Note: the PDK is modified. The flow below ran on ASAP7 with modified .lib files, in which the cells' delays, pin capacitances and power were randomly rescaled. The results are therefore not those of the original ASAP7. The other PDK files (.lef, .gds, wire RC) are unchanged.

### src/rtl/cp0_pkg.sv
// Shared CP0 definitions: register numbers, exception codes, field positions
// and the software-writable masks for Status and Cause.
package cp0_pkg;

   localparam logic [4:0] CP0_BADVADDR = 5'd8;
   localparam logic [4:0] CP0_COUNT    = 5'd9;
   localparam logic [4:0] CP0_COMPARE  = 5'd11;
   localparam logic [4:0] CP0_STATUS   = 5'd12;
   localparam logic [4:0] CP0_CAUSE    = 5'd13;
   localparam logic [4:0] CP0_EPC      = 5'd14;
   localparam logic [4:0] CP0_PRID     = 5'd15;
   localparam logic [4:0] CP0_CONFIG   = 5'd16;

   typedef enum logic [4:0] {
      EXC_INT  = 5'd0,
      EXC_ADEL = 5'd4,
      EXC_ADES = 5'd5,
      EXC_SYS  = 5'd8,
      EXC_BP   = 5'd9,
      EXC_RI   = 5'd10,
      EXC_OV   = 5'd12
   } exc_code_e;

   localparam int unsigned STATUS_IE    = 0;
   localparam int unsigned STATUS_EXL   = 1;
   localparam int unsigned STATUS_IM_LO = 8;
   localparam int unsigned STATUS_IM_HI = 15;
   localparam int unsigned STATUS_BEV   = 22;
   localparam int unsigned STATUS_CU0   = 28;

   localparam int unsigned CAUSE_EXC_LO = 2;
   localparam int unsigned CAUSE_EXC_HI = 6;
   localparam int unsigned CAUSE_IP_LO  = 8;
   localparam int unsigned CAUSE_IP_HI  = 15;
   localparam int unsigned CAUSE_IV     = 23;
   localparam int unsigned CAUSE_BD     = 31;

   localparam logic [31:0] STATUS_WMASK = 32'h1040_FF03;
   localparam logic [31:0] CAUSE_WMASK  = 32'h0080_0300;
   localparam logic [31:0] STATUS_RESET = 32'h0040_0000;

   function automatic logic is_addr_exc(input logic [4:0] code);
      return (code == EXC_ADEL) || (code == EXC_ADES);
   endfunction

endpackage

### src/rtl/cp0_timer.sv
// Count/Compare timer: Count advances every second clock, and a match against
// a nonzero Compare latches the timer interrupt until Compare is rewritten.
module cp0_timer (
   input  logic        clk,
   input  logic        rst,
   input  logic        count_we,
   input  logic        compare_we,
   input  logic [31:0] wdata,
   output logic [31:0] count_o,
   output logic [31:0] compare_o,
   output logic        timer_int_o
);

   logic tick;

   always_ff @(posedge clk or negedge rst) begin
      if (!rst) begin
         tick        <= 1'b0;
         count_o     <= '0;
         compare_o   <= '0;
         timer_int_o <= 1'b0;
      end else begin
         tick <= ~tick;

         if (count_we)
            count_o <= wdata;
         else if (tick)
            count_o <= count_o + 32'd1;

         if (compare_we)
            compare_o <= wdata;

         // A Compare write clears the latch even if a match occurs this cycle.
         if (compare_we)
            timer_int_o <= 1'b0;
         else if ((count_o == compare_o) && (compare_o != '0))
            timer_int_o <= 1'b1;
      end
   end

endmodule

### src/rtl/cp0_reg.sv
// CP0 register file: software writes from MEM/WB, exception/ERET commit
// updates, interrupt pending logic and a combinational mfc0 read port.
module cp0_reg
   import cp0_pkg::*;
#(
   parameter logic [31:0] PRID_VAL   = 32'h0001_8000,
   parameter logic [31:0] CONFIG_VAL = 32'h0000_0000
) (
   input  logic        clk,
   input  logic        rst,
   input  logic        wb_cp0_reg_we,
   input  logic [4:0]  wb_cp0_reg_write_addr,
   input  logic [31:0] wb_cp0_reg_data,
   input  logic [4:0]  raddr_i,
   output logic [31:0] rdata_o,
   input  logic [5:0]  int_i,
   input  logic        exc_valid_i,
   input  logic [4:0]  exc_code_i,
   input  logic [31:0] exc_pc_i,
   input  logic        exc_in_delayslot_i,
   input  logic [31:0] exc_badvaddr_i,
   input  logic        eret_i,
   output logic [31:0] status_o,
   output logic [31:0] cause_o,
   output logic [31:0] epc_o,
   output logic [31:0] count_o,
   output logic [31:0] compare_o,
   output logic        timer_int_o,
   output logic        int_pending_o
);

   logic [31:0] status_q;
   logic [31:0] cause_q;
   logic [31:0] epc_q;
   logic [31:0] badvaddr_q;
   logic        count_we;
   logic        compare_we;
   logic        status_we;
   logic        cause_we;
   logic        epc_we;

   always_comb begin
      count_we   = wb_cp0_reg_we && (wb_cp0_reg_write_addr == CP0_COUNT);
      compare_we = wb_cp0_reg_we && (wb_cp0_reg_write_addr == CP0_COMPARE);
      status_we  = wb_cp0_reg_we && (wb_cp0_reg_write_addr == CP0_STATUS);
      cause_we   = wb_cp0_reg_we && (wb_cp0_reg_write_addr == CP0_CAUSE);
      epc_we     = wb_cp0_reg_we && (wb_cp0_reg_write_addr == CP0_EPC);
   end

   cp0_timer u_timer (
      .clk         (clk),
      .rst         (rst),
      .count_we    (count_we),
      .compare_we  (compare_we),
      .wdata       (wb_cp0_reg_data),
      .count_o     (count_o),
      .compare_o   (compare_o),
      .timer_int_o (timer_int_o)
   );

   // Later assignments override earlier ones: software write, then commit events.
   always_ff @(posedge clk or negedge rst) begin
      if (!rst) begin
         status_q   <= STATUS_RESET;
         cause_q    <= '0;
         epc_q      <= '0;
         badvaddr_q <= '0;
      end else begin
         if (status_we)
            status_q <= wb_cp0_reg_data & STATUS_WMASK;
         if (cause_we)
            cause_q <= (cause_q & ~CAUSE_WMASK) | (wb_cp0_reg_data & CAUSE_WMASK);
         if (epc_we)
            epc_q <= wb_cp0_reg_data;

         cause_q[CAUSE_IP_HI:CAUSE_IP_LO+2] <= {int_i[5] | timer_int_o, int_i[4:0]};

         if (exc_valid_i) begin
            status_q[STATUS_EXL]               <= 1'b1;
            cause_q[CAUSE_EXC_HI:CAUSE_EXC_LO] <= exc_code_i;
            if (!status_q[STATUS_EXL]) begin
               epc_q             <= exc_in_delayslot_i ? (exc_pc_i - 32'd4) : exc_pc_i;
               cause_q[CAUSE_BD] <= exc_in_delayslot_i;
            end
            if (is_addr_exc(exc_code_i))
               badvaddr_q <= exc_badvaddr_i;
         end else if (eret_i) begin
            status_q[STATUS_EXL] <= 1'b0;
         end
      end
   end

   assign status_o = status_q;
   assign cause_o  = cause_q;
   assign epc_o    = epc_q;

   assign int_pending_o = status_q[STATUS_IE] & ~status_q[STATUS_EXL] &
                          (|(cause_q[CAUSE_IP_HI:CAUSE_IP_LO] & status_q[STATUS_IM_HI:STATUS_IM_LO]));

   always_comb begin
      rdata_o = '0;
      case (raddr_i)
         CP0_BADVADDR: rdata_o = badvaddr_q;
         CP0_COUNT:    rdata_o = count_o;
         CP0_COMPARE:  rdata_o = compare_o;
         CP0_STATUS:   rdata_o = status_q;
         CP0_CAUSE:    rdata_o = cause_q;
         CP0_EPC:      rdata_o = epc_q;
         CP0_PRID:     rdata_o = PRID_VAL;
         CP0_CONFIG:   rdata_o = CONFIG_VAL;
         default:      rdata_o = '0;
      endcase
   end

endmodule

### config.mk
export PLATFORM = asap7
export DESIGN_NAME = cp0_reg
export DESIGN_NICKNAME = d
export VERILOG_FILES = /design/src/rtl/cp0_pkg.sv /design/src/rtl/cp0_timer.sv /design/src/rtl/cp0_reg.sv
export SDC_FILE = /design/constraint.sdc
export NUM_CORES = 1
export LEC_CHECK = 0
export ABC_AREA = 1
export BC_NLDM_LIB_FILES = /design/modified/asap7sc7p5t_AO_RVT_FF_nldm_211120.lib /design/modified/asap7sc7p5t_INVBUF_RVT_FF_nldm_220122.lib /design/modified/asap7sc7p5t_OA_RVT_FF_nldm_211120.lib /design/modified/asap7sc7p5t_SIMPLE_RVT_FF_nldm_211120.lib /design/modified/asap7sc7p5t_SEQ_RVT_FF_nldm_220123.lib
export BUFFER_PORTS_ARGS = -buffer_cell BUFx2_ASAP7_75t_R
export CORE_MARGIN = 2.5
export CORE_UTILIZATION = 45
export CORNER = BC
export CTS_BUF_LIST = BUFx4_ASAP7_75t_R BUFx8_ASAP7_75t_R
export DETAILED_ROUTE_END_ITERATION = 6
export GPL_ROUTABILITY_DRIVEN = 0
export PLACE_DENSITY = 0.75
export SLEW_MARGIN = 25
export SYNTH_ARGS = -nofsm -noshare
export SYNTH_HDL_FRONTEND = slang
export SYNTH_SLANG_ARGS = --single-unit
### constraint.sdc
# times in ps, capacitances in fF
create_clock -name clk -period 340 [get_ports clk]
set_input_delay 34 -clock clk [delete_from_list [all_inputs] [get_ports clk]]
set_output_delay 34 -clock clk [all_outputs]
set_load 1 [all_outputs]
### asap7_excerpts/config.mk
# Some lines of asap7/config.mk
# A value set with ?= is a default, which the design's own settings replace.
export DONT_USE_CELLS          = *x1p*_ASAP7* *xp*_ASAP7*
export DONT_USE_CELLS          += SDF* ICG*
export PLACE_DENSITY ?= 0.60
export MIN_ROUTING_LAYER       ?= M2
export MIN_CLK_ROUTING_LAYER   ?= M4
export MAX_ROUTING_LAYER       ?= M7
### asap7_excerpts/tech.lef
# Some lines of asap7/lef/asap7_tech_1x_201209.lef
LAYER M1
  TYPE ROUTING ;
  DIRECTION VERTICAL ;
  PITCH 0.036 ;
  WIDTH 0.018 ;
END M1
LAYER M2
  TYPE ROUTING ;
  DIRECTION HORIZONTAL ;
  WIDTH 0.018 ;
  PITCH 0.045 0.036 ;
END M2
LAYER M3
  TYPE ROUTING ;
  DIRECTION VERTICAL ;
  PITCH 0.036 ;
  WIDTH 0.018 ;
END M3
LAYER M4
  TYPE ROUTING ;
  DIRECTION HORIZONTAL ;
  PITCH 0.048 ;
  WIDTH 0.024 ;
END M4
LAYER M5
  TYPE ROUTING ;
  DIRECTION VERTICAL ;
  PITCH 0.048 ;
  WIDTH 0.024 ;
END M5
LAYER M6
  TYPE ROUTING ;
  DIRECTION HORIZONTAL ;
  PITCH 0.064 ;
  WIDTH 0.032 ;
END M6
LAYER M7
  TYPE ROUTING ;
  DIRECTION VERTICAL ;
  PITCH 0.064 ;
  WIDTH 0.032 ;
  TYPE ROUTING ;
  DIRECTION VERTICAL ;
END M7
# Some lines of asap7/lef/asap7sc7p5t_28_R_1x_220121a.lef
SITE asap7sc7p5t
  CLASS CORE ;
  SIZE 0.054 BY 0.270 ;
END asap7sc7p5t
### asap7_excerpts/setRC.tcl
# Some lines of asap7/setRC.tcl
# kohm/um and fF/um, for estimates until the routed wires are extracted.
set_layer_rc -layer M2 -resistance 4.62311E-02 -capacitance 1.84542E-01
set_layer_rc -layer M3 -resistance 3.63251E-02 -capacitance 1.53955E-01
set_layer_rc -layer M4 -resistance 2.03083E-02 -capacitance 1.89434E-01
set_layer_rc -layer M5 -resistance 1.93005E-02 -capacitance 1.71593E-01
set_layer_rc -layer M6 -resistance 1.18619E-02 -capacitance 1.76146E-01
set_layer_rc -layer M7 -resistance 1.25311E-02 -capacitance 1.47030E-01
set_wire_rc -signal -resistance 3.23151E-02 -capacitance 1.73323E-01
set_wire_rc -clock -resistance 5.13971E-02 -capacitance 1.44549E-01
### asap7_excerpts/modified/cells.lib
/* modified .lib: these are not the original PDK's values */
/* Excerpt of the modified library that the flow read. Cells: for some kinds of gate, the type with
   the most instances after synthesis of run 1. Some cells of the worst setup path after synthesis
   of run 1 are included. Some of that path's arcs have their delay table, with only the index
   points near the path's slews and loads. Where several tables fit an arc's edges, the slowest sets
   its delay; tables that set no delay on this path are left out. The other tables are samples, cut
   to their first index points. All files have the units and conditions of the first. Other cells,
   attributes and tables are omitted. */
/* /design/modified/asap7sc7p5t_AO_RVT_FF_nldm_211120.lib (modified) */
library (asap7sc7p5t_AO_RVT_FF_nldm_211120) {
  delay_model : table_lookup;
  capacitive_load_unit (1,ff);
  leakage_power_unit : "1pW";
  time_unit : "1ps";
  voltage_unit : "1V";
  nom_voltage : 0.77;
  lu_table_template (delay_template_7x7_x1) {
    variable_1 : input_net_transition;
    variable_2 : total_output_net_capacitance;
  }
  power_lut_template (power_template_7x7_x1) {
    variable_1 : input_transition_time;
    variable_2 : total_output_net_capacitance;
  }
  cell (AO21x1_ASAP7_75t_R) {
    area : 0.08748;
    leakage_power () {
      value : 91.0368;
    }
    pin (Y) {
      direction : output;
      function : "(A1 * A2) + (B)";
      max_capacitance : 46.08;
      internal_power () {
        related_pin : "B";
        when : "(!A1 * !A2)";
        rise_power (power_template_7x7_x1) {
          index_1 ("5, 10");
          index_2 ("0.72, 1.44, 2.88");
          values ( \
            "0.176879, 0.185201, 0.192417", \
            "0.168386, 0.175234, 0.182703" \
          );
        }
      }
    }
    pin (A1) {
      direction : input;
      capacitance : 0.514607;
    }
    pin (A2) {
      direction : input;
      capacitance : 0.526364;
    }
    pin (B) {
      direction : input;
      capacitance : 0.526604;
    }
  }
  cell (AO21x2_ASAP7_75t_R) {
    area : 0.10206;
    pin (Y) {
      direction : output;
      function : "(A1 * A2) + (B)";
      max_capacitance : 92.16;
      timing () {
        related_pin : "A1";
        timing_sense : positive_unate;
        timing_type : combinational;
        cell_rise (delay_template_7x7_x1) {
          index_1 ("10, 20, 40");
          index_2 ("1.44, 2.88");
          values ( \
            "12.8849, 14.9347", \
            "14.2977, 16.3435", \
            "16.369, 18.4506" \
          );
        }
      }
    }
    pin (A1) {
      direction : input;
      capacitance : 0.514297;
    }
    pin (A2) {
      direction : input;
      capacitance : 0.527513;
    }
    pin (B) {
      direction : input;
      capacitance : 0.527723;
    }
  }
}
/* /design/modified/asap7sc7p5t_INVBUF_RVT_FF_nldm_220122.lib (modified) */
library (asap7sc7p5t_INVBUF_RVT_FF_nldm_211120) {
  lu_table_template (delay_template_7x7_x1) {
    variable_1 : input_net_transition;
    variable_2 : total_output_net_capacitance;
  }
  power_lut_template (power_template_7x7_x1) {
    variable_1 : input_transition_time;
    variable_2 : total_output_net_capacitance;
  }
  cell (BUFx2_ASAP7_75t_R) {
    area : 0.0729;
    leakage_power () {
      value : 100.895;
    }
    pin (Y) {
      direction : output;
      function : "A";
      max_capacitance : 92.16;
      timing () {
        related_pin : "A";
        timing_sense : positive_unate;
        timing_type : combinational;
        cell_rise (delay_template_7x7_x1) {
          index_1 ("5, 10, 20");
          index_2 ("1.44, 2.88");
          values ( \
            "12.833, 15.1458", \
            "14.375, 16.6819", \
            "17.1077, 19.4002" \
          );
        }
      }
    }
    pin (A) {
      direction : input;
      capacitance : 0.450093;
    }
  }
  cell (INVx1_ASAP7_75t_R) {
    area : 0.04374;
    leakage_power () {
      value : 63.2754;
    }
    pin (Y) {
      direction : output;
      function : "!A";
      max_capacitance : 46.08;
      timing () {
        related_pin : "A";
        timing_sense : negative_unate;
        timing_type : combinational;
        cell_rise (delay_template_7x7_x1) {
          index_1 ("5, 10, 20");
          index_2 ("0.72, 1.44, 2.88");
          values ( \
            "5.35398, 7.38976, 11.3761", \
            "6.87759, 9.12331, 13.0917", \
            "9.03379, 12.0168, 16.7173" \
          );
        }
      }
      internal_power () {
        related_pin : "A";
        rise_power (power_template_7x7_x1) {
          index_1 ("5, 10, 20");
          index_2 ("0.72, 1.44, 2.88");
          values ( \
            "0.176409, 0.181685, 0.186014", \
            "0.169851, 0.173027, 0.17624", \
            "0.172142, 0.173383, 0.174418" \
          );
        }
      }
    }
    pin (A) {
      direction : input;
      capacitance : 0.60167;
    }
  }
}
/* /design/modified/asap7sc7p5t_OA_RVT_FF_nldm_211120.lib (modified) */
library (asap7sc7p5t_OA_RVT_FF_nldm_211120) {
  lu_table_template (delay_template_7x7_x1) {
    variable_1 : input_net_transition;
    variable_2 : total_output_net_capacitance;
  }
  cell (OA21x2_ASAP7_75t_R) {
    area : 0.10206;
    leakage_power () {
      value : 240.338;
    }
    pin (Y) {
      direction : output;
      function : "(A1 * B) + (A2 * B)";
      max_capacitance : 92.16;
      timing () {
        related_pin : "A1";
        timing_sense : positive_unate;
        timing_type : combinational;
        cell_rise (delay_template_7x7_x1) {
          index_1 ("5, 10, 20");
          index_2 ("1.44, 2.88");
          values ( \
            "17.3581, 20.1666", \
            "18.9801, 21.7892", \
            "22.0898, 24.87" \
          );
        }
      }
    }
    pin (A1) {
      direction : input;
      capacitance : 0.500869;
    }
    pin (A2) {
      direction : input;
      capacitance : 0.525277;
    }
    pin (B) {
      direction : input;
      capacitance : 0.51542;
    }
  }
}
/* /design/modified/asap7sc7p5t_SIMPLE_RVT_FF_nldm_211120.lib (modified) */
library (asap7sc7p5t_SIMPLE_RVT_FF_nldm_250407) {
  lu_table_template (delay_template_7x7) {
    variable_1 : input_net_transition;
    variable_2 : total_output_net_capacitance;
  }
  cell (AND2x2_ASAP7_75t_R) {
    area : 0.08748;
    cell_leakage_power : 206.54;
    leakage_power () {
      value : 206.54;
    }
    pin (Y) {
      direction : output;
      function : "(A * B)";
      max_capacitance : 92.16;
      timing () {
        related_pin : "A";
        timing_sense : positive_unate;
        timing_type : combinational;
        cell_rise (delay_template_7x7) {
          index_1 ("5, 10, 20");
          index_2 ("1.44, 2.88, 5.76");
          values ( \
            "13.6336, 15.9681, 19.9951", \
            "14.5436, 16.8759, 20.8976", \
            "16.1677, 18.5123, 22.5459" \
          );
        }
      }
    }
    pin (A) {
      direction : input;
      capacitance : 0.446766;
    }
    pin (B) {
      direction : input;
      capacitance : 0.455839;
    }
  }
  cell (NAND2x1_ASAP7_75t_R) {
    area : 0.08748;
    cell_leakage_power : 78.8646;
    leakage_power () {
      value : 78.8646;
    }
    pin (Y) {
      direction : output;
      function : "(!A) + (!B)";
      max_capacitance : 46.08;
    }
    pin (A) {
      direction : input;
      capacitance : 0.917133;
    }
    pin (B) {
      direction : input;
      capacitance : 0.918467;
    }
  }
  cell (NAND2x2_ASAP7_75t_R) {
    area : 0.1458;
    pin (Y) {
      direction : output;
      function : "(!A) + (!B)";
      max_capacitance : 92.16;
      timing () {
        related_pin : "B";
        timing_sense : negative_unate;
        timing_type : combinational;
        cell_rise (delay_template_7x7) {
          index_1 ("5, 10, 20, 40, 80");
          index_2 ("2.88, 5.76, 11.52");
          values ( \
            "8.78019, 12.9304, 20.9745", \
            "10.4436, 14.6136, 22.7113", \
            "13.4834, 18.1147, 26.2392", \
            "17.7871, 23.8662, 33.3887", \
            "24.1262, 32.1081, 44.6218" \
          );
        }
      }
    }
    pin (A) {
      direction : input;
      capacitance : 1.78423;
    }
    pin (B) {
      direction : input;
      capacitance : 1.8885;
    }
  }
  cell (NOR2x1_ASAP7_75t_R) {
    area : 0.08748;
    cell_leakage_power : 56.8824;
    leakage_power () {
      value : 56.8824;
    }
    pin (Y) {
      direction : output;
      function : "(!A * !B)";
      max_capacitance : 46.08;
    }
    pin (A) {
      direction : input;
      capacitance : 1.15481;
    }
    pin (B) {
      direction : input;
      capacitance : 1.17044;
    }
  }
  cell (NOR2x2_ASAP7_75t_R) {
    area : 0.1458;
    pin (Y) {
      direction : output;
      function : "(!A * !B)";
      max_capacitance : 92.16;
      timing () {
        related_pin : "B";
        timing_sense : negative_unate;
        timing_type : combinational;
        cell_fall (delay_template_7x7) {
          index_1 ("5, 10, 20, 40, 80");
          index_2 ("1.44, 2.88, 5.76, 11.52");
          values ( \
            "5.80945, 7.63093, 11.0807, 17.7984", \
            "7.13499, 9.09486, 12.5847, 19.3496", \
            "8.84564, 11.4375, 15.5893, 22.4522", \
            "11.1344, 14.5036, 19.9316, 28.4364", \
            "14.1792, 18.6051, 25.7628, 36.9844" \
          );
        }
      }
    }
    pin (A) {
      direction : input;
      capacitance : 2.23481;
    }
    pin (B) {
      direction : input;
      capacitance : 2.36017;
    }
  }
  cell (OR4x1_ASAP7_75t_R) {
    area : 0.10206;
    cell_leakage_power : 135.897;
    leakage_power () {
      value : 135.897;
    }
    pin (Y) {
      direction : output;
      function : "(A) + (B) + (C) + (D)";
      max_capacitance : 46.08;
      timing () {
        related_pin : "A";
        timing_sense : positive_unate;
        timing_type : combinational;
        cell_rise (delay_template_7x7) {
          index_1 ("5, 10, 20");
          index_2 ("0.72, 1.44");
          values ( \
            "8.65943, 10.4474", \
            "9.89671, 11.6868", \
            "11.6023, 13.428" \
          );
        }
      }
    }
    pin (A) {
      direction : input;
      capacitance : 0.597806;
    }
    pin (B) {
      direction : input;
      capacitance : 0.558417;
    }
    pin (C) {
      direction : input;
      capacitance : 0.557224;
    }
    pin (D) {
      direction : input;
      capacitance : 0.573703;
    }
  }
  cell (TIEHIx1_ASAP7_75t_R) {
    area : 0.04374;
    cell_leakage_power : 0.977276;
    leakage_power () {
      value : 0.977276;
    }
    pin (H) {
      direction : output;
      function : "1";
    }
  }
  cell (XNOR2x2_ASAP7_75t_R) {
    area : 0.16038;
    cell_leakage_power : 344.234;
    leakage_power () {
      value : 344.234;
    }
    pin (Y) {
      direction : output;
      function : "(A * B) + (!A * !B)";
      max_capacitance : 92.16;
    }
    pin (A) {
      direction : input;
      capacitance : 1.08224;
    }
    pin (B) {
      direction : input;
      capacitance : 1.01434;
    }
  }
  cell (XOR2x1_ASAP7_75t_R) {
    area : 0.17496;
    pin (Y) {
      direction : output;
      function : "(A * !B) + (!A * B)";
      max_capacitance : 46.08;
      timing () {
        related_pin : "A";
        timing_sense : positive_unate;
        timing_type : combinational;
        when : "!B";
        cell_rise (delay_template_7x7) {
          index_1 ("20, 40");
          index_2 ("0.72, 1.44");
          values ( \
            "17.2465, 19.3746", \
            "20.5927, 22.7039" \
          );
        }
      }
    }
    pin (A) {
      direction : input;
      capacitance : 1.70045;
    }
    pin (B) {
      direction : input;
      capacitance : 1.69692;
    }
  }
}
/* /design/modified/asap7sc7p5t_SEQ_RVT_FF_nldm_220123.lib (modified) */
library (asap7sc7p5t_SEQ_RVT_FF_nldm_220123) {
  lu_table_template (delay_template_7x7) {
    variable_1 : input_net_transition;
    variable_2 : total_output_net_capacitance;
  }
  power_lut_template (passive_power_template_7x1) {
    variable_1 : input_transition_time;
  }
  cell (DFFASRHQNx1_ASAP7_75t_R) {
    area : 0.37908;
    leakage_power () {
      value : 234.525;
    }
    pin (QN) {
      direction : output;
      function : "IQN";
      max_capacitance : 46.08;
      timing () {
        related_pin : "CLK";
        timing_sense : non_unate;
        timing_type : rising_edge;
        cell_rise (delay_template_7x7) {
          index_1 ("5, 10, 20");
          index_2 ("2.88, 5.76");
          values ( \
            "56.0295, 67.7399", \
            "57.8784, 69.5864", \
            "61.1547, 72.8663" \
          );
        }
      }
    }
    pin (CLK) {
      direction : input;
      capacitance : 0.422648;
      internal_power () {
        when : "(!D * !RESETN * !SETN * !QN)";
        rise_power (passive_power_template_7x1) {
          index_1 ("5, 10, 20");
          values ( \
            "0.451575, 0.445041, 0.438712" \
          );
        }
      }
    }
    pin (D) {
      direction : input;
      capacitance : 0.52368;
    }
    pin (RESETN) {
      direction : input;
      capacitance : 0.674444;
    }
    pin (SETN) {
      direction : input;
      capacitance : 0.978146;
    }
    ff (IQN,IQNN) {
      clear : "!SETN";
      clocked_on : "CLK";
      next_state : "!D";
      preset : "!RESETN";
    }
  }
}
# results with the modified .lib
* After elaboration in Yosys (flattened, before gate mapping)
Index checks and enable logic that the tools add are counted.
** Word-level totals
- Register bits after elaboration :: 174
- Bits of input ports :: 123
- Logic and storage cells :: 65
** Cells by class
- Add/subtract/negate cells :: 2
- Equality and inequality tests :: 15
- Mux-type cells :: 16
- Bitwise gates (word level) :: 7
- Reductions and logical operators :: 14
** Operators by type and width (count)
- two-way mux 32 bit :: 7
- one-hot mux 32 bit (7 select lines) :: 1
- equality test 5 x 4 -> 1 bit, second input constant :: 12
- adder 32 x 1 -> 32 bit, second input constant :: 1
- equality test 32 bit :: 1
- bitwise OR 32 x 24 -> 32 bit :: 1
- nonzero test 32 bit :: 1
- subtractor 32 x 3 -> 32 bit, second input constant :: 1
- equality test 5 x 3 -> 1 bit, second input constant :: 2
- AND 8 bit :: 1
- OR reduction 8 bit :: 1
- logical AND 1 bit :: 6
- two-way mux 1 bit :: 6
- nonzero test 2 bit :: 3
- two-way mux 5 bit :: 1
- nonzero test 3 bit :: 1
- AND 1 bit :: 2
- two-way mux 2 bit :: 1
- NOT 1 bit :: 2
- AND reduction 2 bit :: 1
- logical OR 1 bit :: 1
- bitwise OR 1 bit :: 1

* Logic depth before layout (Yosys ltp)
Gate-level depths: netlist of run 1.
- Depth after elaboration :: 5
- Mapped depth :: 10
- Gate-level depth less buffers :: 10

* Cells and area by module
A second synthesis of run 1 with hierarchy kept.
** Unflattened totals
- Cell total of the unflattened synthesis :: 1325
- Area, all modules :: 167.276 µm²
** Modules (own cells, without submodules)
- cp0_reg :: times used 1, cells an instance 801, area each 97.482 µm²
- cp0_timer :: times used 1, cells an instance 524, area each 69.794 µm²

* Worst setup path before layout of run 1
Ideal clock, no wire load.
- Kind :: reg2reg
- Start point :: register u_timer.count_o[1]
- End point :: register u_timer.count_o[14]
- Library setup time :: 17.6 ps
- Data arrival time :: 191.6 ps
- Required time :: 322.4 ps
- Path slack :: 130.8 ps
- Cell stages (with the launch flop) :: 9
- Path buffers :: 0
- Clock period less this slack :: 209.2 ps
- Cell sequence :: DFFASRHQNx1 > NOR2x2 > NAND2x2 > NOR2x2 > NAND2x2 > NOR2x2 > NAND2x1 > XOR2x1 > AO21x2
** Between the ends
- Word-level cells in the longest chain between the ends :: 3
** RTL lines
- start, declared :: RTL line cp0_timer.sv:9 : output logic [31:0] count_o,
- start signal, assigned :: RTL line cp0_timer.sv:26 : count_o <= wdata;
- start signal, assigned :: RTL line cp0_timer.sv:28 : count_o <= count_o + 32'd1;
- adder 32 x 1 -> 32 bit :: RTL line cp0_timer.sv:28
- two-way mux 32 bit :: RTL line cp0_timer.sv:27 : else if (tick)
- two-way mux 32 bit :: RTL line cp0_timer.sv:25 : if (count_we)
No other way between the ends. The select of a mux whose other input is x is not followed.
A chain may end at the register's enable or synchronous reset.

* Worst setup path after layout of run 1
- Start point :: register u_timer.count_o[15]
- End point :: output rdata_o[15]
** Between the ends
- Word-level cells in the longest chain between the ends :: 1
** RTL lines
- one-hot mux 32 bit (7 select lines) :: RTL line cp0_reg.sv:102 : case (raddr_i)
- end, declared :: RTL line cp0_reg.sv:15 : output logic [31:0] rdata_o,
No other way between the ends.

* Cells and area after synthesis of run 1, for the excerpt's cell types
** Cells by type
- INVx1 :: count 208, area of all instances 9.098 µm²
- DFFASRHQNx1 :: count 157, area of all instances 59.516 µm²
- AO21x1 :: count 141, area of all instances 12.335 µm²
- BUFx2 :: count 91, area of all instances 6.634 µm²
- AND2x2 :: count 88, area of all instances 7.698 µm²
- NOR2x1 :: count 74, area of all instances 6.474 µm²
- NAND2x1 :: count 51, area of all instances 4.461 µm²
- XNOR2x2 :: count 32, area of all instances 5.132 µm²
- OR4x1 :: count 20, area of all instances 2.041 µm²
- OA21x2 :: count 15, area of all instances 1.531 µm²
- NAND2x2 :: count 10, area of all instances 1.458 µm²
- NOR2x2 :: count 5, area of all instances 0.729 µm²
- XOR2x1 :: count 4, area of all instances 0.700 µm²
- AO21x2 :: count 1, area of all instances 0.102 µm²
- TIEHIx1 :: count 1, area of all instances 0.044 µm²
- other types (24) :: count 358, area of all instances 41.626 µm²
- all cells :: count 1256, area of all instances 159.578 µm²

* Slew, load and delay along the worst setup path after synthesis of run 1
Ideal clock, no wire load.
** Launch
- Kind :: reg2reg
- Launch clock arrival :: 0.0 ps
** Arc by arc
- DFFASRHQNx1 :: arc CLK -> QN, edges rise -> rise, slew at the input 0.0 ps, fanout 4, load capacitance 4.84 fF, arc delay 62.1 ps, output arrival 62.1 ps
- NOR2x2 :: arc B -> Y, edges rise -> fall, slew at the input 46.7 ps, fanout 3, load capacitance 3.21 fF, arc delay 15.8 ps, output arrival 78.0 ps
- NAND2x2 :: arc B -> Y, edges fall -> rise, slew at the input 19.7 ps, fanout 3, load capacitance 3.74 fF, arc delay 14.8 ps, output arrival 92.8 ps
- NOR2x2 :: arc B -> Y, edges rise -> fall, slew at the input 18.2 ps, fanout 5, load capacitance 4.43 fF, arc delay 13.2 ps, output arrival 105.9 ps
- NAND2x2 :: arc B -> Y, edges fall -> rise, slew at the input 23.5 ps, fanout 5, load capacitance 6.25 fF, arc delay 19.8 ps, output arrival 125.8 ps
- NOR2x2 :: arc B -> Y, edges rise -> fall, slew at the input 25.4 ps, fanout 8, load capacitance 7.58 fF, arc delay 19.1 ps, output arrival 144.8 ps
- NAND2x1 :: arc B -> Y, edges fall -> rise, slew at the input 26.8 ps, fanout 2, load capacitance 2.15 fF, arc delay 17.3 ps, output arrival 162.2 ps
- XOR2x1 :: arc A -> Y, edges rise -> rise, slew at the input 23.8 ps, fanout 1, load capacitance 0.51 fF, arc delay 17.3 ps, output arrival 179.4 ps
- AO21x2 :: arc A1 -> Y, edges rise -> rise, slew at the input 14.0 ps, fanout 1, load capacitance 0.52 fF, arc delay 12.2 ps, output arrival 191.6 ps
** End of the path
- Data arrival time :: 191.6 ps
- Required time :: 322.4 ps
- Path slack :: 130.8 ps

# results with the modified .lib
==> flow_metrics.tcl, run 1 <==
set metrics [dict create \
    outcome "finished, final reports clean" \
    ant_nets 0 \
    top_layer_used "M6" \
    dpl.hpwl_mm 4.52 \
    synth_top_area_frac 0.373 \
    critPathKind "register to output port" \
    cp.required_ps 306 \
    max_freq_mhz 4090 \
    regToRegSetupSlack_ps 96 \
    drtIter0Drc 434 \
    die_w_um 23.8 \
    cts_tree "built" \
    grt_max_degree 53 \
    gr-total-overflow 0 \
    max-cap-violations 0 \
    fp.dieH_um 23.8 \
    m3_length_mm 2.64 \
    io_buffer_count 279 \
    crit_start "u_timer.count_o[15]" \
    p_sw_uw 749 \
    cp_max_fo 6 \
    core_region_area_sq_um 350 \
    nets 1927 \
    cts_buffer_depth 2 \
    finish.utilization 0.573 \
    synthTopCellsByArea "DFFASRHQNx1, AO21x1, INVx1" \
    synth.avg_cell_area_sq_um 0.127 \
    rr_startpoint "u_timer.count_o[0]" \
    hp-class "input port to register" \
    row_count 69 \
    p_int_mw 1.68 \
    wl_per_cell_um 2.90 \
    clock-sinks 157 \
    syn2layout_area_growth_pct 25.7 \
    grt_pass1_wl_mm 7.99 \
    skew_ps 3.07 \
    postCtsSetupBuffers 0 \
    holdPathStages 4 \
    timing.rr.end "u_timer.count_o[18]" \
    crit_path_start_kind "register" \
    ioPinCount 317 \
    via_count 14300 \
    hold_start "exc_pc_i[18]" \
    power.share.switching 0.308 \
    initial_core_util 0.456 \
    yosysSeqAreaShare 0.373 \
    pwr-share-seq 0.457 \
    grt_pass1_vias 12900 \
    netlist-cell-type-count 39 \
    slew_headroom 0.492 \
    globalRouteTotalUtil 0.116 \
    power_frac_comb 0.365 \
    tightest_slew_ps 162 \
    setup_viol_count_final 0 \
    die-area_sq_um 568 \
    finalMaxSlewViolations 0 \
    leakagePower_nw 154 \
    grt_setup_unrepaired "no" \
    drc 0 \
    layout_min_cycle_time_ps 244 \
    cp.arrival_ps 210 \
    final_hold_viol_count 0 \
    path_clk_slew_ps 15 \
    htreeDepth 4 \
    ys_seq_elements 157 \
    clkPwrFrac 0.178 \
    reg2reg_depth 8 \
    end_kind "output port" \
    min_to "epc_o[18]" \
    viasPerCell 7.33 \
    synth_area_sq_um 160 \
    synth_commonest_cells "INVx1, DFFASRHQNx1, AO21x1" \
    drt-total-wl_mm 5.66 \
    firstDrtPassIters 4 \
    diodes 0 \
    clock_tree.root_cell "BUFx4" \
    synth_most_common_cell "INVx1" \
    power_density_mw_per_mm2 12100 \
    yosys_warnings 1 \
    drive_gt1_frac 0.372 \
    fin_crit_sh 0.718 \
    total_power_mw 2.43 \
    clk_latency_ps 56 \
    ys.flop_type "DFFASRHQNx1" \
    async_flop_share 1.00 \
    wl_m2_mm 1.66 \
    synth_cells 1256 \
    setup-tns-final_ps 0 \
    ir_drop_uv 3800 \
    netlist.top_cell.by_area "DFFASRHQNx1" \
    cts_made_buffers 17 \
    wl_m4_mm 1.01 \
]
## timing repair
item | 4_1_cts | 5_1_grt
hold endpoints to repair | 150 | 0
hold buffers | 148 | 0
gates resized for setup | 0 | 0
## kinds of logic after synthesis
kind of cell / synth area share
compound gates: 0.236
flops: 0.373
buf+inv: 0.109
xor+xnor: 0.0496
other cells: 0.000548
simple gates: 0.232
## power groups by stage
stage               Combinational (mW)  Clock (mW)  Sequential [mW]
finish                           0.887       0.434             1.11
global route                     0.930       0.451             1.12
CTS                              0.887       0.431             1.11
detailed placement               0.852           0             1.13
global placement                 0.846           0             1.12
floorplan                        0.618           0             1.10
## worst max path at each step
stage | to | slack [ps]
finish | rdata_o[15] | 96
global route | rdata_o[22] | 88
CTS | rdata_o[0] | 97
detailed placement | epc_o[20] | 88
global placement | epc_o[20] | 90
floorplan | u_timer.count_o[14] | 131
## per-layer routing
metal | up-vias | GRT usage
M4 | 276 | 0.0565
M7 | - | 0
M2 | 7594 | 0.239
M1 | 5032 | -
M6 | 0 | 0
M5 | 4 | 0.0390
M3 | 1407 | 0.233
## sequential cells by signal (all words and copies together) (netlist names)
register             flops
badvaddr_q              32
cause_o                 15
epc_o                   32
status_o                12
u_timer.compare_o       32
u_timer.count_o         32
u_timer.tick             1
u_timer.timer_int_o      1
## per-stage QoR
stage	cells	area, sq um	hold slack (ps)	setup WS (ps)
floorplan	1448	168	2.79	131
global placement	1775	186	33.0	90.0
detailed placement	1775	186	33.0	87.5
CTS	1952	201	0.884	96.7
global route	1952	201	0.468	88.0
finish	1952	201	2.23	95.8
## worst max-delay path, cell delays in order (launching register included)
cell	delay [ps]
DFFASRHQNx1	74
INVx1	22
AO22x1	21
OR4x1	19
BUFx2	16
## cell type report
type | instances | area, sq um
Tap cell | 138 | 4.02
Multi-Input combinational cell | 775 | 82.6
Sequential cell | 157 | 59.5
Fill cell | 1886 | 149
Clock inverter | 8 | 0.539
Clock buffer | 21 | 3.46
Timing Repair Buffer | 437 | 32.1
Inverter | 222 | 9.94
Tie cell | 194 | 8.49
## cells in the final DEF, fill, tap and decap left out, types with 7 or more instances in the layout
master	n
XOR2x2	13
AOI21x1	40
OA21x2	15
AND3x1	87
INVx3	7
NAND3x1	7
BUFx2	426
BUFx8	18
TIELOx1	37
AO21x1	141
AO31x2	7
NAND2x2	10
OR4x1	20
NAND2x1	51
AND2x2	88
NOR2x1	74
INVx2	15
TIEHIx1	157
AO221x1	23
OAI21x1	13
DFFASRHQNx1	157
AO22x1	68
AOI22x1	11
INVx1	208
XNOR2x2	32
BUFx3	10
AND4x1	25
OR2x2	17
Power figures use the tool's default switching activity.
==> run 2, diff against run 1 <==
--- a/config.mk
+++ b/config.mk
@@ -5,7 +5,7 @@
 export SDC_FILE = /design/constraint.sdc
 export NUM_CORES = 1
 export LEC_CHECK = 0
-export ABC_AREA = 1
+export ABC_AREA = 0
 export BC_NLDM_LIB_FILES = /design/modified/asap7sc7p5t_AO_RVT_FF_nldm_211120.lib /design/modified/asap7sc7p5t_INVBUF_RVT_FF_nldm_220122.lib /design/modified/asap7sc7p5t_OA_RVT_FF_nldm_211120.lib /design/modified/asap7sc7p5t_SIMPLE_RVT_FF_nldm_211120.lib /design/modified/asap7sc7p5t_SEQ_RVT_FF_nldm_220123.lib
 export BUFFER_PORTS_ARGS = -buffer_cell BUFx2_ASAP7_75t_R
 export CORE_MARGIN = 2.5
@@ -14,7 +14,7 @@
 export CTS_BUF_LIST = BUFx4_ASAP7_75t_R BUFx8_ASAP7_75t_R
 export DETAILED_ROUTE_END_ITERATION = 6
 export GPL_ROUTABILITY_DRIVEN = 0
-export PLACE_DENSITY = 0.75
+export PLACE_DENSITY = 0.78
 export SLEW_MARGIN = 25
 export SYNTH_ARGS = -nofsm -noshare
 export SYNTH_HDL_FRONTEND = slang
==> constraint.sdc (replaced) <==
# times in ps, capacitances in fF
create_clock -name clk -period 200 [get_ports clk]
set_input_delay 20 -clock clk [delete_from_list [all_inputs] [get_ports clk]]
set_output_delay 20 -clock clk [all_outputs]
set_load 1 [all_outputs]
# results with the modified .lib
==> run 2 against run 1 <==
The flow now finishes with violations (setup timing). Worst hold slack got worse by 1.0 ps. Global-route usage is 0.71 points higher. Critical path depth grew 2. Count of clock-buffer cells in the layout is 4 higher. Area after synthesis is 5.3% lower. Design area grew 8.3%. Non-clock buffer count up 333. Clock skew increased by 0.89 ps. Via count up 5.1%. First-iteration DRC count decreased by 16%. Synthesized cell count shrank 9.3%. Critical path type unchanged. Highest routed layer unchanged.
==> flow_metrics.tcl, run 2 <==
set metrics [dict create \
    drtIter0Drc 364 \
    end_kind "output port" \
    netlist.top_cell.by_area "DFFASRHQNx1" \
    row_count 67 \
    wl_per_cell_um 2.74 \
    htreeDepth 4 \
    grt_setup_unrepaired "yes" \
    synth_most_common_cell "DFFASRHQNx1" \
    ant_nets 0 \
    power_density_mw_per_mm2 23400 \
    fin_crit_sh 1.13 \
    crit_buf_inv 2 \
    io_buffer_count 279 \
    cts_buffer_depth 2 \
    critical-path-max-stage-delay_ps 53 \
    ys.flop_type "DFFASRHQNx1" \
    synth_area_sq_um 151 \
    diodes 0 \
    crit_top_cell "BUFx3" \
    cts_made_buffers 17 \
    timing.hold.ws_ps 1.23 \
    timing.rr.end "u_timer.count_o[24]" \
    max_freq_mhz 4440 \
    ioPinCount 317 \
    synth_commonest_cells "DFFASRHQNx1, INVx1, BUFx2" \
    drc 0 \
    core_region_area_sq_um 330 \
    finalMaxSlewViolations 0 \
    grt_max_degree 47 \
    syn2layout_area_growth_pct 43.9 \
    max-cap-violations 0 \
    synth_cells 1139 \
    setup_viol_count_final 20 \
    netlist-cell-type-count 38 \
    hold_start "exc_pc_i[17]" \
    drt-total-wl_mm 5.82 \
    cts_tree "built" \
    cp_top_family "flip-flops" \
    reg2reg_depth 6 \
    synth.avg_cell_area_sq_um 0.133 \
    total_power_mw 5.08 \
    critical_path.cell_chain "BUFx3 > AND2x2 > AO21x1 > OA22x2 > OAI22x1 > BUFx3" \
    die-area_sq_um 544 \
    multi_input_area_sq_um 74.7 \
    hp-class "input port to register" \
    async_flop_share 1.00 \
    dpl.hpwl_mm 4.38 \
    clk_latency_ps 56 \
    firstDrtPassIters 4 \
    holdPathStages 4 \
    cp_max_fo 2 \
    synthTopCellsByArea "DFFASRHQNx1, AO21x1, BUFx2" \
    grt_pass1_wl_mm 8.19 \
    final_common_cell "BUFx2" \
    fp.dieH_um 23.3 \
    final_cell_mix "BUFx2, BUFx3, DFFASRHQNx1, TIEHIx1, INVx1" \
    skew_ps 3.95 \
    ff_latch_area_sq_um 59.5 \
    critPathKind "register to output port" \
    min_to "epc_o[17]" \
    fill_cells 1607 \
    leakagePower_nw 176 \
    viasPerCell 7.08 \
    die_w_um 23.3 \
    drive_gt1_frac 0.497 \
    globalRouteTotalUtil 0.123 \
    rr_startpoint "u_timer.count_o[19]" \
    ir_drop_uv 7600 \
    clock-sinks 157 \
    yosysSeqAreaShare 0.394 \
    worst_slack_ps -25.1 \
    yosys_warnings 1 \
    initial_core_util 0.457 \
    synth_top_area_frac 0.394 \
    tightest_slew_ps 106 \
    slew_headroom 0.668 \
    cp.arrival_ps 205 \
    layout_min_cycle_time_ps 225 \
    ys_seq_elements 157 \
    finish.utilization 0.658 \
    violations "setup timing" \
    setup-tns-final_ps -245 \
    cp.required_ps 180 \
    via_count 15100 \
    clock_tree.root_cell "BUFx4" \
    crit_path_start_kind "register" \
    nets 2103 \
    final_hold_viol_count 0 \
    gr-total-overflow 0 \
    regToRegSetupSlack_ps -4 \
    outcome "complete, but fails checks" \
    grt_pass1_vias 13400 \
    worst_path_max_delay_cell "DFFASRHQNx1" \
    path_clk_slew_ps 13 \
]
run 2: worst max path at each step:
stage                        start                   to  slack (ps)  cells past startpoint
6_report       u_timer.count_o[19]          rdata_o[19]         -25                      6
5_1_grt        u_timer.count_o[19]          rdata_o[19]         -30                      6
4_1_cts        u_timer.count_o[24]          rdata_o[24]         -23                      6
3_5_place_dp    u_timer.count_o[2]  u_timer.count_o[12]           6                      6
3_3_place_gp    u_timer.count_o[7]  u_timer.count_o[12]           8                      6
2_1_floorplan   u_timer.count_o[7]  u_timer.count_o[20]      -0.002                      6
run 2: kinds of logic (layout without fill, tap and decap cells):
group,count (synthesis),in the layout,share of synthesized area
buffers and inverters,285,946,0.111
AND/OR/NAND/NOR,342,342,0.208
flip-flops,157,157,0.394
XOR/XNOR,65,65,0.0696
AO/OA/AOI/OAI,288,288,0.216
other,2,194,0.000579
run 2: power by group:
part,total (mW),leakage [nW],switching (mW),internal [mW]
sequential,2.11,22.9,0.223,1.89
combinational,2.18,148,0.932,1.25
clock,0.789,4.57,0.385,0.403
run 2: worst reg2reg max path, stage by stage (launching register included):
cell,delay [ps]
DFFASRHQNx1,53
BUFx3,18
OR4x1,26
OR5x1,35
OR3x1,21
OA211x2,24
AO221x2,21
run 2: cell type report:
type,count,area share
inverters,145,0.0293
repair buffers,770,0.275
clock inverters,6,0.00188
tie cells,194,0.0390
multi-input cells,695,0.344
flip-flops and latches,157,0.274
clock buffers,25,0.0188
well taps,134,0.0180
run 2: through the flow:
step	cells	setup WS, ps	cell area, sq um
CTS	2085	-23.4	214
global placement	1714	8.11	184
global route	2126	-29.6	217
finish	2126	-25.1	217
floorplan	1331	-0.00229	159
detailed placement	1714	5.57	184
run 2: routing by layer:
metal  wire (um)  share of wire  up-vias  GRT usage
M4          1190           0.20      267     0.0733
M6             9         0.0015        0          0
M7             0              0        -          0
M3          2650           0.46     1653      0.240
M1             -              -     5292          -
M2          1640           0.28     7830      0.251
M5           331          0.057        8     0.0406
run 2: what timing repair did:
action | in CTS | in global routing
hold buffers | 296 | 5
hold endpoints to repair | 311 | 6
pin swaps | 8 | 18
gates cloned | 0 | 0
setup endpoints to repair | 22 | 38
setup buffers | 44 | 43
gates resized for setup | 18 | 7
